[src/rtl/reg_bank_bus_ctrl_if.sv]
// Request/response handshake and register-cell strobe bundle for reg_bank_bus_ctrl.
// The slave modport is the controller; the master modport is the requester and cell-bank side.
interface reg_bank_bus_ctrl_if #(
    parameter int NrOfBits = 8,
    parameter int NrOfRegs = 4,
    parameter int AddrBits = 2
);
    logic                req_valid;
    logic                req_ready;
    logic [1:0]          req_op;
    logic [AddrBits-1:0] req_addr;
    logic [NrOfBits-1:0] req_wdata;
    logic                rsp_valid;
    logic                rsp_ready;
    logic [NrOfBits-1:0] rsp_rdata;
    logic                rsp_err;
    logic [NrOfRegs-1:0] reg_ce;
    logic [NrOfRegs-1:0] reg_cs;
    logic [NrOfRegs-1:0] reg_pre;
    logic [NrOfBits-1:0] reg_d;
    logic [NrOfBits-1:0] bus_q;

    modport slave (
        input  req_valid, req_op, req_addr, req_wdata, rsp_ready, bus_q,
        output req_ready, rsp_valid, rsp_rdata, rsp_err, reg_ce, reg_cs, reg_pre, reg_d
    );

    modport master (
        output req_valid, req_op, req_addr, req_wdata, rsp_ready, bus_q,
        input  req_ready, rsp_valid, rsp_rdata, rsp_err, reg_ce, reg_cs, reg_pre, reg_d
    );
endinterface

[src/rtl/reg_bank_bus_ctrl.sv]
// Sequencer turning single read/write/preset requests into strobes for a bank of
// tri-state register cells, and sampling the shared Q bus for reads.
module reg_bank_bus_ctrl #(
    parameter int NrOfBits = 8,
    parameter int NrOfRegs = 4,
    parameter int AddrBits = 2
) (
    input  logic                 Clock,
    input  logic                 Reset,
    input  logic                 Tick,
    reg_bank_bus_ctrl_if.slave   bus
);
    typedef enum logic [2:0] {IDLE, WR, PRE, RD_DRV, RD_CAP, RESP} state_t;

    state_t              state_reg, state_next;
    logic                req_ready_reg, req_ready_next;
    logic                rsp_valid_reg, rsp_valid_next;
    logic [NrOfBits-1:0] rsp_rdata_reg, rsp_rdata_next;
    logic                rsp_err_reg, rsp_err_next;
    logic [NrOfRegs-1:0] reg_ce_reg, reg_ce_next;
    logic [NrOfRegs-1:0] reg_cs_reg, reg_cs_next;
    logic [NrOfRegs-1:0] reg_pre_reg, reg_pre_next;
    logic [NrOfBits-1:0] reg_d_reg, reg_d_next;

    logic [NrOfRegs-1:0] req_sel;
    logic                req_bad;

    generate
        for (genvar gi = 0; gi < NrOfRegs; gi++) begin : g_sel
            assign req_sel[gi] = (bus.req_addr == AddrBits'(gi));
        end
    endgenerate

    assign req_bad = (32'(bus.req_addr) >= NrOfRegs) || (bus.req_op == 2'b11);

    always_ff @(posedge Clock or posedge Reset) begin
        if (Reset) begin
            state_reg     <= IDLE;
            req_ready_reg <= 1'b1;
            rsp_valid_reg <= 1'b0;
            rsp_rdata_reg <= '0;
            rsp_err_reg   <= 1'b0;
            reg_ce_reg    <= '0;
            reg_cs_reg    <= '1;
            reg_pre_reg   <= '0;
            reg_d_reg     <= '0;
        end else begin
            state_reg     <= state_next;
            req_ready_reg <= req_ready_next;
            rsp_valid_reg <= rsp_valid_next;
            rsp_rdata_reg <= rsp_rdata_next;
            rsp_err_reg   <= rsp_err_next;
            reg_ce_reg    <= reg_ce_next;
            reg_cs_reg    <= reg_cs_next;
            reg_pre_reg   <= reg_pre_next;
            reg_d_reg     <= reg_d_next;
        end
    end

    // The one-hot strobes themselves hold the latched address for the whole operation.
    always_comb begin
        state_next     = state_reg;
        req_ready_next = req_ready_reg;
        rsp_valid_next = rsp_valid_reg;
        rsp_rdata_next = rsp_rdata_reg;
        rsp_err_next   = rsp_err_reg;
        reg_ce_next    = reg_ce_reg;
        reg_cs_next    = reg_cs_reg;
        reg_pre_next   = reg_pre_reg;
        reg_d_next     = reg_d_reg;
        case (state_reg)
            IDLE: begin
                if (bus.req_valid && req_ready_reg) begin
                    req_ready_next = 1'b0;
                    if (req_bad) begin
                        state_next     = RESP;
                        rsp_valid_next = 1'b1;
                        rsp_err_next   = 1'b1;
                        rsp_rdata_next = '0;
                    end else if (bus.req_op == 2'b00) begin
                        state_next  = RD_DRV;
                        reg_cs_next = ~req_sel;
                    end else if (bus.req_op == 2'b01) begin
                        state_next  = WR;
                        reg_ce_next = req_sel;
                        reg_d_next  = bus.req_wdata;
                    end else begin
                        state_next   = PRE;
                        reg_pre_next = req_sel;
                    end
                end
            end
            WR: begin
                if (Tick) begin
                    state_next     = IDLE;
                    reg_ce_next    = '0;
                    req_ready_next = 1'b1;
                end
            end
            PRE: begin
                state_next     = IDLE;
                reg_pre_next   = '0;
                req_ready_next = 1'b1;
            end
            RD_DRV: begin
                state_next = RD_CAP;
            end
            RD_CAP: begin
                state_next     = RESP;
                rsp_rdata_next = bus.bus_q;
                rsp_err_next   = 1'b0;
                rsp_valid_next = 1'b1;
                reg_cs_next    = '1;
            end
            RESP: begin
                if (bus.rsp_ready) begin
                    state_next     = IDLE;
                    rsp_valid_next = 1'b0;
                    rsp_err_next   = 1'b0;
                    req_ready_next = 1'b1;
                end
            end
            default: begin
                state_next     = IDLE;
                req_ready_next = 1'b1;
                reg_ce_next    = '0;
                reg_cs_next    = '1;
                reg_pre_next   = '0;
                rsp_valid_next = 1'b0;
            end
        endcase
    end

    assign bus.req_ready = req_ready_reg;
    assign bus.rsp_valid = rsp_valid_reg;
    assign bus.rsp_rdata = rsp_rdata_reg;
    assign bus.rsp_err   = rsp_err_reg;
    assign bus.reg_ce    = reg_ce_reg;
    assign bus.reg_cs    = reg_cs_reg;
    assign bus.reg_pre   = reg_pre_reg;
    assign bus.reg_d     = reg_d_reg;
endmodule
[src/flat_wrapper.sv]
// flat-port wrapper written by rule: the top's interface ports become plain ports
module reg_bank_bus_ctrl_flat 
#(
    parameter int NrOfBits = 8,
    parameter int NrOfRegs = 4,
    parameter int AddrBits = 2
)
  (Clock, Reset, Tick, bus_req_valid, bus_req_op, bus_req_addr, bus_req_wdata, bus_rsp_ready, bus_bus_q, bus_req_ready, bus_rsp_valid, bus_rsp_rdata, bus_rsp_err, bus_reg_ce, bus_reg_cs, bus_reg_pre, bus_reg_d);
  reg_bank_bus_ctrl_if #(.NrOfBits(NrOfBits), .NrOfRegs(NrOfRegs), .AddrBits(AddrBits)) bus_i ();
  input  logic Clock;
  input  logic Reset;
  input  logic Tick;
  input wire logic [$bits(bus_i.req_valid)-1:0] bus_req_valid;
  input wire logic [$bits(bus_i.req_op)-1:0] bus_req_op;
  input wire logic [$bits(bus_i.req_addr)-1:0] bus_req_addr;
  input wire logic [$bits(bus_i.req_wdata)-1:0] bus_req_wdata;
  input wire logic [$bits(bus_i.rsp_ready)-1:0] bus_rsp_ready;
  input wire logic [$bits(bus_i.bus_q)-1:0] bus_bus_q;
  output wire logic [$bits(bus_i.req_ready)-1:0] bus_req_ready;
  output wire logic [$bits(bus_i.rsp_valid)-1:0] bus_rsp_valid;
  output wire logic [$bits(bus_i.rsp_rdata)-1:0] bus_rsp_rdata;
  output wire logic [$bits(bus_i.rsp_err)-1:0] bus_rsp_err;
  output wire logic [$bits(bus_i.reg_ce)-1:0] bus_reg_ce;
  output wire logic [$bits(bus_i.reg_cs)-1:0] bus_reg_cs;
  output wire logic [$bits(bus_i.reg_pre)-1:0] bus_reg_pre;
  output wire logic [$bits(bus_i.reg_d)-1:0] bus_reg_d;
  assign bus_i.req_valid = bus_req_valid;
  assign bus_i.req_op = bus_req_op;
  assign bus_i.req_addr = bus_req_addr;
  assign bus_i.req_wdata = bus_req_wdata;
  assign bus_i.rsp_ready = bus_rsp_ready;
  assign bus_i.bus_q = bus_bus_q;
  assign bus_req_ready = bus_i.req_ready;
  assign bus_rsp_valid = bus_i.rsp_valid;
  assign bus_rsp_rdata = bus_i.rsp_rdata;
  assign bus_rsp_err = bus_i.rsp_err;
  assign bus_reg_ce = bus_i.reg_ce;
  assign bus_reg_cs = bus_i.reg_cs;
  assign bus_reg_pre = bus_i.reg_pre;
  assign bus_reg_d = bus_i.reg_d;
  reg_bank_bus_ctrl #(.NrOfBits(NrOfBits), .NrOfRegs(NrOfRegs), .AddrBits(AddrBits)) u_core (.Clock(Clock), .Reset(Reset), .Tick(Tick), .bus(bus_i));
endmodule
[config.mk]
export PLATFORM = ihp-sg13g2
export DESIGN_NAME = reg_bank_bus_ctrl_flat
export DESIGN_NICKNAME = d
export VERILOG_FILES = /design/src/rtl/reg_bank_bus_ctrl_if.sv /design/src/rtl/reg_bank_bus_ctrl.sv /design/src/flat_wrapper.sv
export SDC_FILE = /design/constraint.sdc
export NUM_CORES = 1
export LEC_CHECK = 0
export BUFFER_PORTS_ARGS = -buffer_cell sg13g2_buf_4
export CORE_MARGIN = 24
export CORE_UTILIZATION = 26
export DETAILED_ROUTE_END_ITERATION = 10
export HOLD_SLACK_MARGIN = 0.03
export PLACE_DENSITY_LB_ADDON = 0.3
export SYNTH_ARGS = -nofsm -noshare
export SYNTH_HDL_FRONTEND = slang
export SYNTH_SLANG_ARGS = --single-unit
[constraint.sdc]
create_clock -name Clock -period 2.1 [get_ports Clock]
set_input_delay 0.105 -clock Clock [delete_from_list [all_inputs] [get_ports Clock]]
set_output_delay 0.105 -clock Clock [all_outputs]
set_load 0.02 [all_outputs]
[ihp-sg13g2_excerpts/config.mk]
# Excerpt of ihp-sg13g2/config.mk
# The design's config.mk overrides what is set with ?=.
export DONT_USE_CELLS += \
sg13g2_lgcp_1 \
sg13g2_sighold \
sg13g2_slgcp_1 \
sg13g2_dfrbp_2
export MIN_ROUTING_LAYER    ?= Metal2
export MAX_ROUTING_LAYER    ?= Metal5
[ihp-sg13g2_excerpts/tech.lef]
# Excerpt of ihp-sg13g2/lef/sg13g2_tech.lef
LAYER Metal1
  TYPE ROUTING ;
  DIRECTION HORIZONTAL ;
  PITCH 0.42 ;
  WIDTH 0.16 ;
END Metal1
LAYER Metal2
  TYPE ROUTING ;
  DIRECTION VERTICAL ;
  PITCH 0.48 ;
  WIDTH 0.20 ;
END Metal2
LAYER Metal3
  TYPE ROUTING ;
  DIRECTION HORIZONTAL ;
  PITCH 0.42 ;
  WIDTH 0.20 ;
END Metal3
LAYER Metal4
  TYPE ROUTING ;
  DIRECTION VERTICAL ;
  PITCH 0.48 ;
  WIDTH 0.20 ;
END Metal4
LAYER Metal5
  TYPE ROUTING ;
  DIRECTION HORIZONTAL ;
  PITCH 0.42 ;
  WIDTH 0.20 ;
END Metal5
# Excerpt of ihp-sg13g2/lef/sg13g2_stdcell.lef
SITE CoreSite
  CLASS CORE ;
  SIZE 0.48 BY 3.78 ;
END CoreSite
[ihp-sg13g2_excerpts/setRC.tcl]
# Excerpt of ihp-sg13g2/setRC.tcl
# kohm/um and pF/um, for estimates until the routed wires are extracted.
set_layer_rc -layer Metal2 -resistance 2.53519E-03 -capacitance 1.69121E-04
set_layer_rc -layer Metal3 -resistance 1.54329E-03 -capacitance 1.82832E-04
set_layer_rc -layer Metal4 -resistance 6.31424E-04 -capacitance 1.66454E-04
set_layer_rc -layer Metal5 -resistance 6.84051E-04 -capacitance 8.57431E-05
set_wire_rc -signal -resistance 2.07259E-03 -capacitance 1.73072E-04
set_wire_rc -clock -resistance 2.48603E-03 -capacitance 1.44812E-04
[ihp-sg13g2_excerpts/cells.lib]
/* An excerpt, not the whole library; the values are those that the flow read. It holds, for a
   selection of cell families, the type with the most total area after synthesis of the first run.
   It also covers part of the worst setup path after layout of the first run. Delay tables are given
   for some arcs of that path, cut to the rows and columns near its slews and loads. Of an arc's
   conditions, only those that set its delay on the path are kept. Further tables are examples, with
   their first few index points only. Everything else is left out. */
/* ihp-sg13g2/lib/sg13g2_stdcell_typ_1p20V_25C.lib */
library (sg13g2_stdcell_typ_1p20V_25C) {
  delay_model : table_lookup;
  capacitive_load_unit (1,pf);
  leakage_power_unit : "1pW";
  time_unit : "1ns";
  voltage_unit : "1V";
  nom_temperature : 25;
  nom_voltage : 1.2;
  operating_conditions (sg13g2_stdcell_typ_1p20V_25C) {
    process : 1;
    temperature : 25;
    voltage : 1.2;
  }
  lu_table_template (TIMING_DELAY_7x7ds1) {
    variable_1 : input_net_transition;
    variable_2 : total_output_net_capacitance;
  }
  power_lut_template (passive_POWER_7x1ds1) {
    variable_1 : input_transition_time;
  }
  cell (sg13g2_buf_1) {
    area : 7.2576;
    pin (X) {
      direction : "output";
      function : "A";
      timing () {
        related_pin : "A";
        timing_sense : positive_unate;
        timing_type : combinational;
        cell_rise (TIMING_DELAY_7x7ds1) {
          index_1 ("0.0186, 0.0966, 0.174");
          index_2 ("0.039, 0.0648");
          values ( \
            "0.158891, 0.230819", \
            "0.192875, 0.26469", \
            "0.214343, 0.286279" \
          );
        }
      }
    }
    pin (A) {
      direction : "input";
      capacitance : 0.00226339;
    }
  }
  cell (sg13g2_buf_4) {
    area : 14.5152;
    pin (X) {
      direction : "output";
      function : "A";
      timing () {
        related_pin : "A";
        timing_sense : positive_unate;
        timing_type : combinational;
        cell_rise (TIMING_DELAY_7x7ds1) {
          index_1 ("0.0186, 0.0966, 0.174");
          index_2 ("0.001, 0.0936");
          values ( \
            "0.0708627, 0.146472", \
            "0.112562, 0.189354", \
            "0.142069, 0.221334" \
          );
        }
      }
    }
    pin (A) {
      direction : "input";
      capacitance : 0.00370215;
    }
  }
  cell (sg13g2_dfrbpq_1) {
    area : 48.9888;
    cell_leakage_power : 510.516;
    pin (Q) {
      direction : "output";
      function : "IQ";
    }
    pin (CLK) {
      direction : "input";
      capacitance : 0.00276968;
      internal_power () {
        rise_power (passive_POWER_7x1ds1) {
          index_1 ("0.0186, 0.0966");
          values ( \
            "0.0110468, 0.0106605" \
          );
        }
      }
    }
    pin (D) {
      direction : "input";
      capacitance : 0.00141962;
    }
    pin (RESET_B) {
      direction : "input";
      capacitance : 0.00508666;
    }
    ff (IQ,IQN) {
      clear : "RESET_B'";
      clocked_on : "CLK";
      next_state : "D";
    }
  }
  cell (sg13g2_dlygate4sd3_1) {
    area : 16.3296;
    pin (X) {
      direction : "output";
      function : "A";
      timing () {
        related_pin : "A";
        timing_sense : positive_unate;
        timing_type : combinational;
        cell_rise (TIMING_DELAY_7x7ds1) {
          index_1 ("0.0186, 0.0966");
          index_2 ("0.001, 0.0234");
          values ( \
            "0.345051, 0.422955", \
            "0.385669, 0.463611" \
          );
        }
      }
    }
    pin (A) {
      direction : "input";
      capacitance : 0.00150175;
    }
  }
  cell (sg13g2_inv_1) {
    area : 5.4432;
    cell_leakage_power : 63.0032;
    pin (Y) {
      direction : "output";
      function : "!(A)";
    }
    pin (A) {
      direction : "input";
      capacitance : 0.00286745;
    }
  }
  cell (sg13g2_mux2_1) {
    area : 18.144;
    cell_leakage_power : 246.339;
    pin (X) {
      direction : "output";
      function : "(!S*A0)+(S*A1)";
    }
    pin (A0) {
      direction : "input";
      capacitance : 0.00278055;
    }
    pin (A1) {
      direction : "input";
      capacitance : 0.00288461;
    }
    pin (S) {
      direction : "input";
      capacitance : 0.00505031;
    }
  }
  cell (sg13g2_mux2_2) {
    area : 19.9584;
    pin (X) {
      direction : "output";
      function : "(!S*A0)+(S*A1)";
      timing () {
        related_pin : "S";
        timing_sense : negative_unate;
        timing_type : combinational;
        when : "(A0 * !A1)";
        cell_fall (TIMING_DELAY_7x7ds1) {
          index_1 ("0.174, 0.3294");
          index_2 ("0.001, 0.0468, 0.078");
          values ( \
            "0.214624, 0.293276, 0.331283", \
            "0.245266, 0.323874, 0.36169" \
          );
        }
      }
    }
    pin (A0) {
      direction : "input";
      capacitance : 0.00277208;
    }
    pin (A1) {
      direction : "input";
      capacitance : 0.00287527;
    }
    pin (S) {
      direction : "input";
      capacitance : 0.00504218;
    }
  }
  cell (sg13g2_nand3b_1) {
    area : 12.7008;
    pin (Y) {
      direction : "output";
      function : "!(!A_N*B*C)";
      timing () {
        related_pin : "C";
        timing_sense : negative_unate;
        timing_type : combinational;
        cell_fall (TIMING_DELAY_7x7ds1) {
          index_1 ("0.0186, 0.0966");
          index_2 ("0.001, 0.0234");
          values ( \
            "0.0602347, 0.196311", \
            "0.0852217, 0.226951" \
          );
        }
      }
    }
    pin (A_N) {
      direction : "input";
      capacitance : 0.00222256;
    }
    pin (B) {
      direction : "input";
      capacitance : 0.00297309;
    }
    pin (C) {
      direction : "input";
      capacitance : 0.00298984;
    }
  }
  cell (sg13g2_nor3_2) {
    area : 16.3296;
    pin (Y) {
      direction : "output";
      function : "!(A+B+C)";
      timing () {
        related_pin : "B";
        timing_sense : negative_unate;
        timing_type : combinational;
        cell_rise (TIMING_DELAY_7x7ds1) {
          index_1 ("0.174, 0.3294");
          index_2 ("0.001, 0.0468, 0.078");
          values ( \
            "0.103805, 0.324675, 0.46273", \
            "0.121817, 0.374676, 0.516109" \
          );
        }
      }
    }
    pin (A) {
      direction : "input";
      capacitance : 0.00575969;
    }
    pin (B) {
      direction : "input";
      capacitance : 0.0057518;
    }
    pin (C) {
      direction : "input";
      capacitance : 0.00557185;
    }
  }
  cell (sg13g2_o21ai_1) {
    area : 9.072;
    cell_leakage_power : 126.64;
    pin (Y) {
      direction : "output";
      function : "!((A1+A2)*B1)";
    }
    pin (A1) {
      direction : "input";
      capacitance : 0.00337155;
    }
    pin (A2) {
      direction : "input";
      capacitance : 0.0033406;
    }
    pin (B1) {
      direction : "input";
      capacitance : 0.00320963;
    }
  }
}
-- Use of the excerpt's cells after synthesis of the first run
- cells by type (cell ; count ; area of all instances (um^2)):
    dfrbpq_1 ; 34 ; 1665.6
    mux2_1 ; 12 ; 217.7
    mux2_2 ; 7 ; 139.7
    o21ai_1 ; 14 ; 127.0
    inv_1 ; 18 ; 98.0
    nor3_2 ; 2 ; 32.7
    buf_4 ; 1 ; 14.5
    nand3b_1 ; 1 ; 12.7
    buf_1 ; 1 ; 7.3
    types not in the excerpt (19) ; 55 ; 566.0
    total ; 145 ; 2881.2

-- Slew, load and delay along the final worst setup path of the first run
Loads are pin plus wire capacitance. Wire resistance can move a delay away from a plain table lookup.
- kind: input to register
- input arrival: 0.1050 ns
- arc by arc (cell ; pins ; edges ; wire delay to the input (ns) ; input slew (ns) ; fanout ; load (pF) ; cell delay (ns) ; arrival at the output (ns)):
    dlygate4sd3_1 ; A -> X ; rise -> rise ; 0.0000 ; 0.0000 ; 1 ; 0.0051 ; 0.3495 ; 0.4545
    buf_4 ; A -> X ; rise -> rise ; 0.0000 ; 0.0417 ; 4 ; 0.0187 ; 0.0976 ; 0.5522
    nand3b_1 ; C -> Y ; rise -> fall ; 0.0002 ; 0.0357 ; 4 ; 0.0202 ; 0.1833 ; 0.7357
    nor3_2 ; B -> Y ; fall -> rise ; 0.0002 ; 0.1865 ; 3 ; 0.0142 ; 0.1698 ; 0.9056
    buf_1 ; A -> X ; rise -> rise ; 0.0002 ; 0.1347 ; 8 ; 0.0520 ; 0.2390 ; 1.1448
    mux2_2 ; S -> X ; rise -> fall ; 0.0008 ; 0.2162 ; 1 ; 0.0022 ; 0.2251 ; 1.3706
- data arrival time: 1.3706 ns
- required time: 2.1996 ns
- setup slack: 0.8290 ns

==> flow_summary.ini, run 1 <==
[yosys]
syn_inst = 145
netlist_area_um2 = 2880
yosysWarningCount = 1
synth_mux_area_frac = 0.124
synth_compound_area_frac = 0.0875
yosys.area_share.xor_xnor = 0
synth_comb_area_leader = simple AND/OR/NAND/NOR gates
synth_nets = 170
synthSimpleGateAreaFrac = 0.142
synth_seq_cells = 34
synth.avg_cell_area_um2 = 19.9
synth-seq-area-share = 0.578
yosysUniqueCellTypes = 28

[final_layout]
area_delta_synth_final_pct = 34.1
final_cell_mix = 64 x buf_4, 34 x dfrbpq_1, 24 x inv_1
layout_commonest_cell = buf_4
fillers = 699
nNetsFinal = 244
stdcell_count = 223
drive_gt1_frac = 0.341
diodes = 0

[pwr]
total_power_uw = 2620
p_int_uw = 1930
clkPwrFrac = 0.122
p_comb_frac = 0.359
ir_worst_vdd_mv = 6.69
switching_share = 0.263
share_seq_of_total_power = 0.519
total_leakage_power_uw = 0.452
power_switching_uw = 688
power_density_nw_per_um2 = 677

[detailed_routing]
drtPass1Iterations = 2
wl_metal3_mm = 2.88
metal4_length_um = 6
vias = 1160
drc = 0
finalWirelength_mm = 5.91
avgViaCountPerCell = 5.20
routedWlPerCell_um = 26.5
first_iter_violations = 20
wl_metal2_mm = 3.02
antenna_left = 0

[die]
initial_core_util = 0.269
fp.coreArea_um2 = 10700
row_count = 27
dieArea_um2 = 23500
die_w_um = 153
ioPinCount = 56
tapCellCount = 0
die_y_um = 153

[critical_path]
worstSetupEndpointType = flop
crit_path_max_incr_delay_ps = 350
path_cells = dlygate4sd3_1 -> buf_4 -> nand3b_1 -> nor3_2 -> buf_1 -> mux2_2
path_class = in2reg
crit_buf_inv = 3
cp_top_family = buffers and inverters
r2r_slack_ps = 940
setup.worst_path.start_class = input port
crit_arrival_ps = 1370
cp_max_fo = 8
cp_slowest_cell = dlygate4sd3_1
cp.required_ps = 2200

[timing]
worstMarginPinSlew_ps = 313
min_period_ps = 1270
drv_fanout = 0
post-route-period-util = 0.605
clock_skew_ps = 3.79
slew_headroom = 0.875
hold_violations = 0
drv_slew = 0
fmax_ghz = 0.787
setup_tns_ps = 0
setup_violations = 0
rsz0062_at_grt = false
layout_setup_ws_ps = 829

[placement]
portBuffers = 55
place_congestion = 0.523
pre_cts_ws_ps = 928
dp_cells = 205
dp_hpwl_mm = 4.83

[worst_hold_path]
hold_path.class = in2reg

[global_routing]
grt_max_degree = 9
grt_util_all_layers = 0.0358
grt.overflow.total = 0
grt_pass1_wl_mm = 9.10
antenna_found_initial = 0
first_global_vias = 1355

[clock_tree]
clock_latency_ps = 220
ctsResizeCount = 0
numCtsBuffers = 9
postCtsSetupBuffers = 0
clkTransAtPathRegs_ps = 40
root_buffer = buf_4
htreeDepth = 3
ctsLongestPathBuffers = 2
hold_buffers = 1
clock_sinks = 34
cts_tree = done

[status]
status = finished, final reports clean

[run]
maxCapViolCount = 0
[cell usage after synthesis]
cell type,count,share of area
a21oi_2,1,0.0050
buf_16,1,0.016
o21ai_1,14,0.044
inv_1,18,0.034
mux2_2,7,0.048
a22oi_1,2,0.0075
nor4_1,1,0.0038
buf_4,1,0.0050
or3_2,1,0.0050
buf_1,1,0.0025
dfrbpq_1,34,0.58
buf_8,1,0.0082
nand2_1,12,0.030
nor3_1,7,0.022
mux2_1,12,0.076
a221oi_1,1,0.0050
nor2_1,4,0.010
nor2b_1,5,0.016
nand4_1,1,0.0038
nor3_2,2,0.011
nand2b_1,2,0.0063
nor2b_2,1,0.0044
and2_1,5,0.016
a21oi_1,4,0.013
buf_2,1,0.0031
nand3b_1,1,0.0044
a21o_1,3,0.013
and3_1,2,0.0088
[layout make-up]
| type | instances | area [um^2] | area share |
|---|---|---|---|
| clock buffer | 9 | 131 | 0.0338 |
| clock inverter | 6 | 32.7 | 0.00845 |
| inverter | 18 | 98.0 | 0.0254 |
| multi-input combinational | 88 | 1020 | 0.263 |
| sequential | 34 | 1670 | 0.431 |
| timing repair buffer | 68 | 920 | 0.238 |
[power groups by stage]
stage          combinational (uW)  sequential (uW)  clock, uW
6_report                      940             1360        319
5_1_grt                      1030             1390        360
4_1_cts                       962             1360        332
3_5_place_dp                  959             1370          0
3_3_place_gp                  955             1370          0
2_1_floorplan                 457             1470          0
[final timing paths]
check	from	end	cells past startpoint
setup / recovery	bus_req_op[0]	u_core.bus.reg_d[5]	6
hold / removal	bus_bus_q[4]	u_core.bus.rsp_rdata[4]	3
setup reg to reg	u_core.bus.req_ready	u_core.bus.reg_d[5]	4
hold reg to reg	u_core.bus.reg_ce[3]	u_core.bus.reg_ce[3]	2
max in group asynchronous	Reset	u_core.bus.reg_cs[2]	4
min in group asynchronous	Reset	u_core.bus.rsp_rdata[4]	2
[worst reg2reg max path: stages (launching register included)]
cell	delay, ps
dfrbpq_1	200
nand3b_1	210
nor3_2	170
buf_1	240
mux2_2	230
[per-stage QoR]
step	hold WS, ps	util	instance area, um^2
after CTS	30.1	0.357	3830
after detailed placement	259	0.340	3650
after global placement	256	0.340	3650
after floorplan	164	-	2880
final	41.3	0.360	3860
after global routing	30.3	0.360	3860
[metal layers]
layer   GRT usage  vias up  share of wire
Metal1          -      664              -
Metal2     0.0807      494           0.51
Metal3     0.0641        2           0.49
Metal4          0        0         0.0010
Metal5          0        -              0
[kinds of logic after synthesis]
| group | after synthesis |
|---|---|
| flops | 34 |
| mux | 19 |
| compound gates | 25 |
| buf+inv | 23 |
| simple gates | 44 |
No activity file was read; power rests on OpenSTA's default activity.
==> run 2, diff against run 1 <==
Settings changed: ABC_AREA from default to 1.
Clock period 2.1 ns to 1.1 ns, I/O delays scaled along.
==> flow_summary.ini, run 2 <==
[pwr]
total_leakage_power_uw = 0.441
power_switching_uw = 1530
ir_worst_vdd_mv = 24.8
p_int_uw = 3760
power_density_nw_per_um2 = 1270
share_seq_of_total_power = 0.506
switching_share = 0.289
clkPwrFrac = 0.116
p_comb_frac = 0.378

[critical_path]
setup.worst_path.start_class = input port
path_class = in2reg
cp_max_fo = 5
worstSetupEndpointType = flop
crit_arrival_ps = 1150
cp.required_ps = 1210
reg2reg_depth = 6

[placement]
place_congestion = 0.507
dp_hpwl_mm = 5.00
portBuffers = 55

[timing]
slew_headroom = 0.865
setup_tns_ps = 0
min_period_ps = 1040
setup_violations = 0
hold_violations = 0
worstMarginPinSlew_ps = 338
hold_slack_ps = 54.5
fmax_ghz = 0.959
clock_skew_ps = 3.42
rsz0062_at_grt = false
post-route-period-util = 0.948
drv_fanout = 0
drv_slew = 0

[clock_tree]
clock_latency_ps = 230
root_buffer = buf_4
htreeDepth = 3
cts_tree = done
ctsLongestPathBuffers = 2
clock_sinks = 34
clkTransAtPathRegs_ps = 40
numCtsBuffers = 9

[die]
die_y_um = 154
initial_core_util = 0.271
dieArea_um2 = 23700
fp.coreArea_um2 = 10800
ioPinCount = 56
row_count = 27
tapCellCount = 0
die_w_um = 154

[final_layout]
final_cell_mix = 64 x buf_4, 33 x nand2_1, 33 x dfrbpq_1
fillers = 686
drive_gt1_frac = 0.328
layout_commonest_cell = buf_4
nNetsFinal = 283
area_delta_synth_final_pct = 43.2
diodes = 0

[run]
maxCapViolCount = 0

[global_routing]
grt_pass1_wl_mm = 9.45
grt_max_degree = 9
grt.overflow.total = 0
grt_util_all_layers = 0.0378
antenna_found_initial = 0
first_global_vias = 1459

[yosys]
yosys.area.top_type_share = 0.571
synth-seq-area-share = 0.571
yosys-top-cells-area = dfrbpq_1 57%, nand2_1 8.2%, mux2_1 5.0%, inv_1 3.7%, a21o_1 3.5%
synth_nets = 194
synth_top_area_cell = dfrbpq_1
synth.avg_cell_area_um2 = 17.3
yosysUniqueCellTypes = 22
syn_inst = 169
yosysWarningCount = 1
synth_common_cells = 34 x dfrbpq_1, 33 x nand2_1, 20 x inv_1, 10 x nor2_1
synth_top_flop_cell = dfrbpq_1
netlist_area_um2 = 2920
synth_most_common_cell = dfrbpq_1
synth_seq_cells = 34

[detailed_routing]
avgViaCountPerCell = 5.19
drtPass1Iterations = 2
drc = 0
wl_metal3_mm = 2.89
wl_metal2_mm = 3.27
routedWlPerCell_um = 23.7
highest_layer = Metal4
metal4_length_um = 42
vias = 1360
finalWirelength_mm = 6.20
first_iter_violations = 23
antenna_left = 0

[worst_hold_path]
hold_path.class = in2reg
hold_depth = 3

[status]
status = finished, final reports clean
==> run 2: cell types whose count changed in the layout (fill, tap and decap cells not counted), moves of 5 or more <==
cell           before  now
mux2_2              7    0
dlygate4sd3_1       3   13
nand3_1             0    9
buf_1              10    5
buf_2               0    5
a21o_1              3    8
nand2_1            12   33
o21ai_1            14    9
nor2b_1             5    0
==> run 2: logic make-up after synthesis <==
kind of cell              count (synthesis)  share of synthesized area
and+or+nand+nor                          78                      0.223
muxes                                     8                     0.0498
buffers and inverters                    26                     0.0716
AOI/OAI and AO/OA                        22                     0.0790
xor gates and xnor gates                  1                    0.00498
DFF                                      34                      0.571
==> run 2: metrics by stage <==
stage                util  total power (uW)  instances  setup WS [ps]  cell area (um^2)
global route        0.388              5640        262           10.5              4180
global placement    0.350              4670        232           80.5              3770
CTS                 0.379              5330        256           16.0              4080
floorplan               -              3760        169            185              2920
finish              0.388              5290        262           57.5              4180
detailed placement  0.350              4670        232           29.5              3770
==> run 2: worst paths after layout <==
check / startpoint / end / slack, ps
max: bus_req_op[0] / u_core.bus.reg_cs[1] / 60
min: bus_bus_q[2] / u_core.bus.rsp_rdata[2] / 50
max reg2reg: u_core.state_reg[1] / u_core.bus.reg_cs[1] / 100
min reg2reg: u_core.bus.reg_cs[3] / u_core.bus.reg_cs[3] / 290
max in group asynchronous: Reset / u_core.bus.reg_d[7] / 660
min in group asynchronous: Reset / u_core.bus.rsp_rdata[7] / 190
==> run 2: per-layer routing <==
metal | vias up | track usage
Metal1 | 752 | -
Metal3 | 6 | 0.0638
Metal2 | 602 | 0.0901
Metal4 | 0 | 0
Metal5 | - | 0
==> run 2: final cells by class <==
type | count | area (um^2) | share of cell area
multi-input combinational | 109 | 1050 | 0.251
sequential | 34 | 1670 | 0.399
inverter | 23 | 134 | 0.0321
clock buffer | 9 | 131 | 0.0313
clock inverter | 6 | 32.7 | 0.00782
timing repair buffer | 81 | 1160 | 0.278
==> run 2: repair_timing <==
item / CTS / global route
hold buffers: 9 / 4
setup endpoints to repair: 0 / 21
endpoints found under the hold margin: 9 / 4
setup buffers: 0 / 2
resized for setup: 0 / 5
==> run 2: power by group through the flow <==
| stage | clock [uW] | sequential (uW) | combinational (uW) |
|---|---|---|---|
| 2_1_floorplan | 0 | 2890 | 867 |
| 3_3_place_gp | 0 | 2700 | 1970 |
| 3_5_place_dp | 0 | 2700 | 1970 |
| 4_1_cts | 639 | 2680 | 2010 |
| 5_1_grt | 701 | 2740 | 2200 |
| 6_report | 612 | 2670 | 2000 |
==> run 2: critical path, stage by stage <==
cell           delay [ps]
dlygate4sd3_1         360
buf_4                  80
inv_1                  70
a21oi_1                70
nor3_1                280
nand2_2               140
nand2_1                60
nand2_1                50
==> run 3, diff against run 2 <==
--- a/config.mk
+++ b/config.mk
@@ -9,5 +9,5 @@
 export BUFFER_PORTS_ARGS = -buffer_cell sg13g2_buf_4
 export CORE_MARGIN = 24
-export CORE_UTILIZATION = 26
+export CORE_UTILIZATION = 35
 export DETAILED_ROUTE_END_ITERATION = 10
 export HOLD_SLACK_MARGIN = 0.03
==> constraint.sdc (replaced) <==
create_clock -name Clock -period 1.1 [get_ports Clock]
set_input_delay 0.22 -clock Clock [delete_from_list [all_inputs] [get_ports Clock]]
set_output_delay 0.22 -clock Clock [all_outputs]
set_load 0.02 [all_outputs]
==> flow_summary.ini, run 3 (synthesized netlist as in run 2, its figures left out) <==
[status]
status = finished, final reports clean

[timing]
min_period_ps = 1000
hold_violations = 0
drv_slew = 0
fmax_ghz = 0.996
clock_skew_ps = 9.02
rsz0062_at_grt = true
drv_fanout = 0
slew_headroom = 0.905
post-route-period-util = 0.913
setup_violations = 0
worstMarginPinSlew_ps = 237

[pwr]
ir_worst_vdd_mv = 11.2
power_density_nw_per_um2 = 1320
total_leakage_power_uw = 0.269

[critical_path]
cp.required_ps = 1210
reg2reg_depth = 6
path_class = reg2reg
cp_max_fo = 5
r2r_slack_ps = 100
crit_arrival_ps = 1110
worstSetupEndpointType = flop
r2r_end = u_core.bus.rsp_rdata[3]
r2r-start = u_core.state_reg[1]
setup.worst_path.start_class = flop

[detailed_routing]
antenna_left = 0
drc = 0
vias = 1318
finalWirelength_mm = 6.17
routedWlPerCell_um = 24.3
drtPass1Iterations = 4
first_iter_violations = 99
avgViaCountPerCell = 5.19

[worst_hold_path]
hold_depth = 2
hold_start = bus_req_op[0]
hold_path.class = in2reg
hold_end = u_core.state_reg[1]

[placement]
placed_cell_area_um2 = 3800
dp_hpwl_mm = 4.94
place_congestion = 0.525
portBuffers = 55

[clock_tree]
numCtsBuffers = 9
ctsLongestPathBuffers = 2
clock_sinks = 34
htreeDepth = 3
clock_latency_ps = 230
clkTransAtPathRegs_ps = 50
root_buffer = buf_4
hold_buffers = 0
cts_tree = done

[final_layout]
multi_input_area_um2 = 1060
fillers = 479
regArea_um2 = 1670
area_delta_synth_final_pct = 37.5
nNetsFinal = 275
diodes = 0
final_cell_mix = 64 x buf_4, 33 x nand2_1, 33 x dfrbpq_1
drive_gt1_frac = 0.339
finish.instance_area_um2 = 4010
post-route-util = 0.506
layout_commonest_cell = buf_4

[run]
maxCapViolCount = 0

[die]
ioPinCount = 56
initial_core_util = 0.368
dieArea_um2 = 19400
fp.coreArea_um2 = 7930
tapCellCount = 0
die_w_um = 139
row_count = 23
die_y_um = 139

[global_routing]
grt_max_degree = 9
grt.overflow.total = 0
first_global_vias = 1420
antenna_found_initial = 0
grt_util_all_layers = 0.0467
grt_pass1_wl_mm = 9.56
-- run 3: cell count changes in the layout (fill, tap and decap cells not counted) --
cell	change
nor2_2	+2
nor2_1	-2
buf_2	-3
nor3_1	-1
dlygate4sd3_1	-13
buf_1	+8
nor3_2	+1
-- run 3: repair_timing --
action / 4_1_cts / 5_1_grt
setup endpoints to repair: 0 / 23
resized for setup: 0 / 6
setup buffers: 0 / 3
-- run 3: worst max path at each step --
stage | from | endpoint | slack (ps) | depth (start not counted)
final | u_core.state_reg[1] | u_core.bus.rsp_rdata[3] | 100 | 6
after global routing | u_core.state_reg[1] | u_core.bus.reg_pre[0] | -6 | 6
after CTS | u_core.state_reg[2] | u_core.bus.req_ready | 30 | 8
after detailed placement | u_core.state_reg[2] | u_core.state_reg[1] | 40 | 8
after global placement | u_core.state_reg[2] | u_core.state_reg[1] | 1 | 8
after floorplan | Reset | u_core.bus.reg_ce[0] | 80 | 1
-- run 3: cell type report --
type	instances	area share
clock inverter	6	0.00814
sequential	34	0.416
timing repair buffer	73	0.245
inverter	23	0.0335
multi-input combinational	109	0.265
clock buffer	9	0.0326
-- run 3: worst max-delay path, stage by stage (launching register included) --
cell and delay, ps:
dfrbpq_1 250, inv_2 70, nand2_1 80, nor2_1 60
o21ai_1 170, buf_2 150, a21o_1 100
-- run 3: layer usage --
layer,wire length [um],vias up,track usage,share of wire
Metal5,0,-,0,0
Metal4,5,0,0,0.00081
Metal3,2610,2,0.0738,0.42
Metal2,3550,574,0.118,0.58
Metal1,-,742,-,-
-- run 3: power breakdown --
part	switching, uW	internal (uW)
sequential	208	2470
clock	322	316
combinational	1040	946
total	1570	3730
-- run 3: metrics by stage --
stage / std cells / setup slack (ps) / total power (uW) / hold WS, ps / setup TNS, ps
CTS: 251 / 31.9 / 5320 / 114 / 0
global placement: 236 / 1.44 / 4660 / 279 / 0
global route: 254 / -5.77 / 5630 / 98.9 / -12.1
floorplan: 169 / 82.5 / 3760 / 266 / 0
detailed placement: 236 / 43.8 / 4670 / 280 / 0
finish: 254 / 95.5 / 5290 / 127 / 0
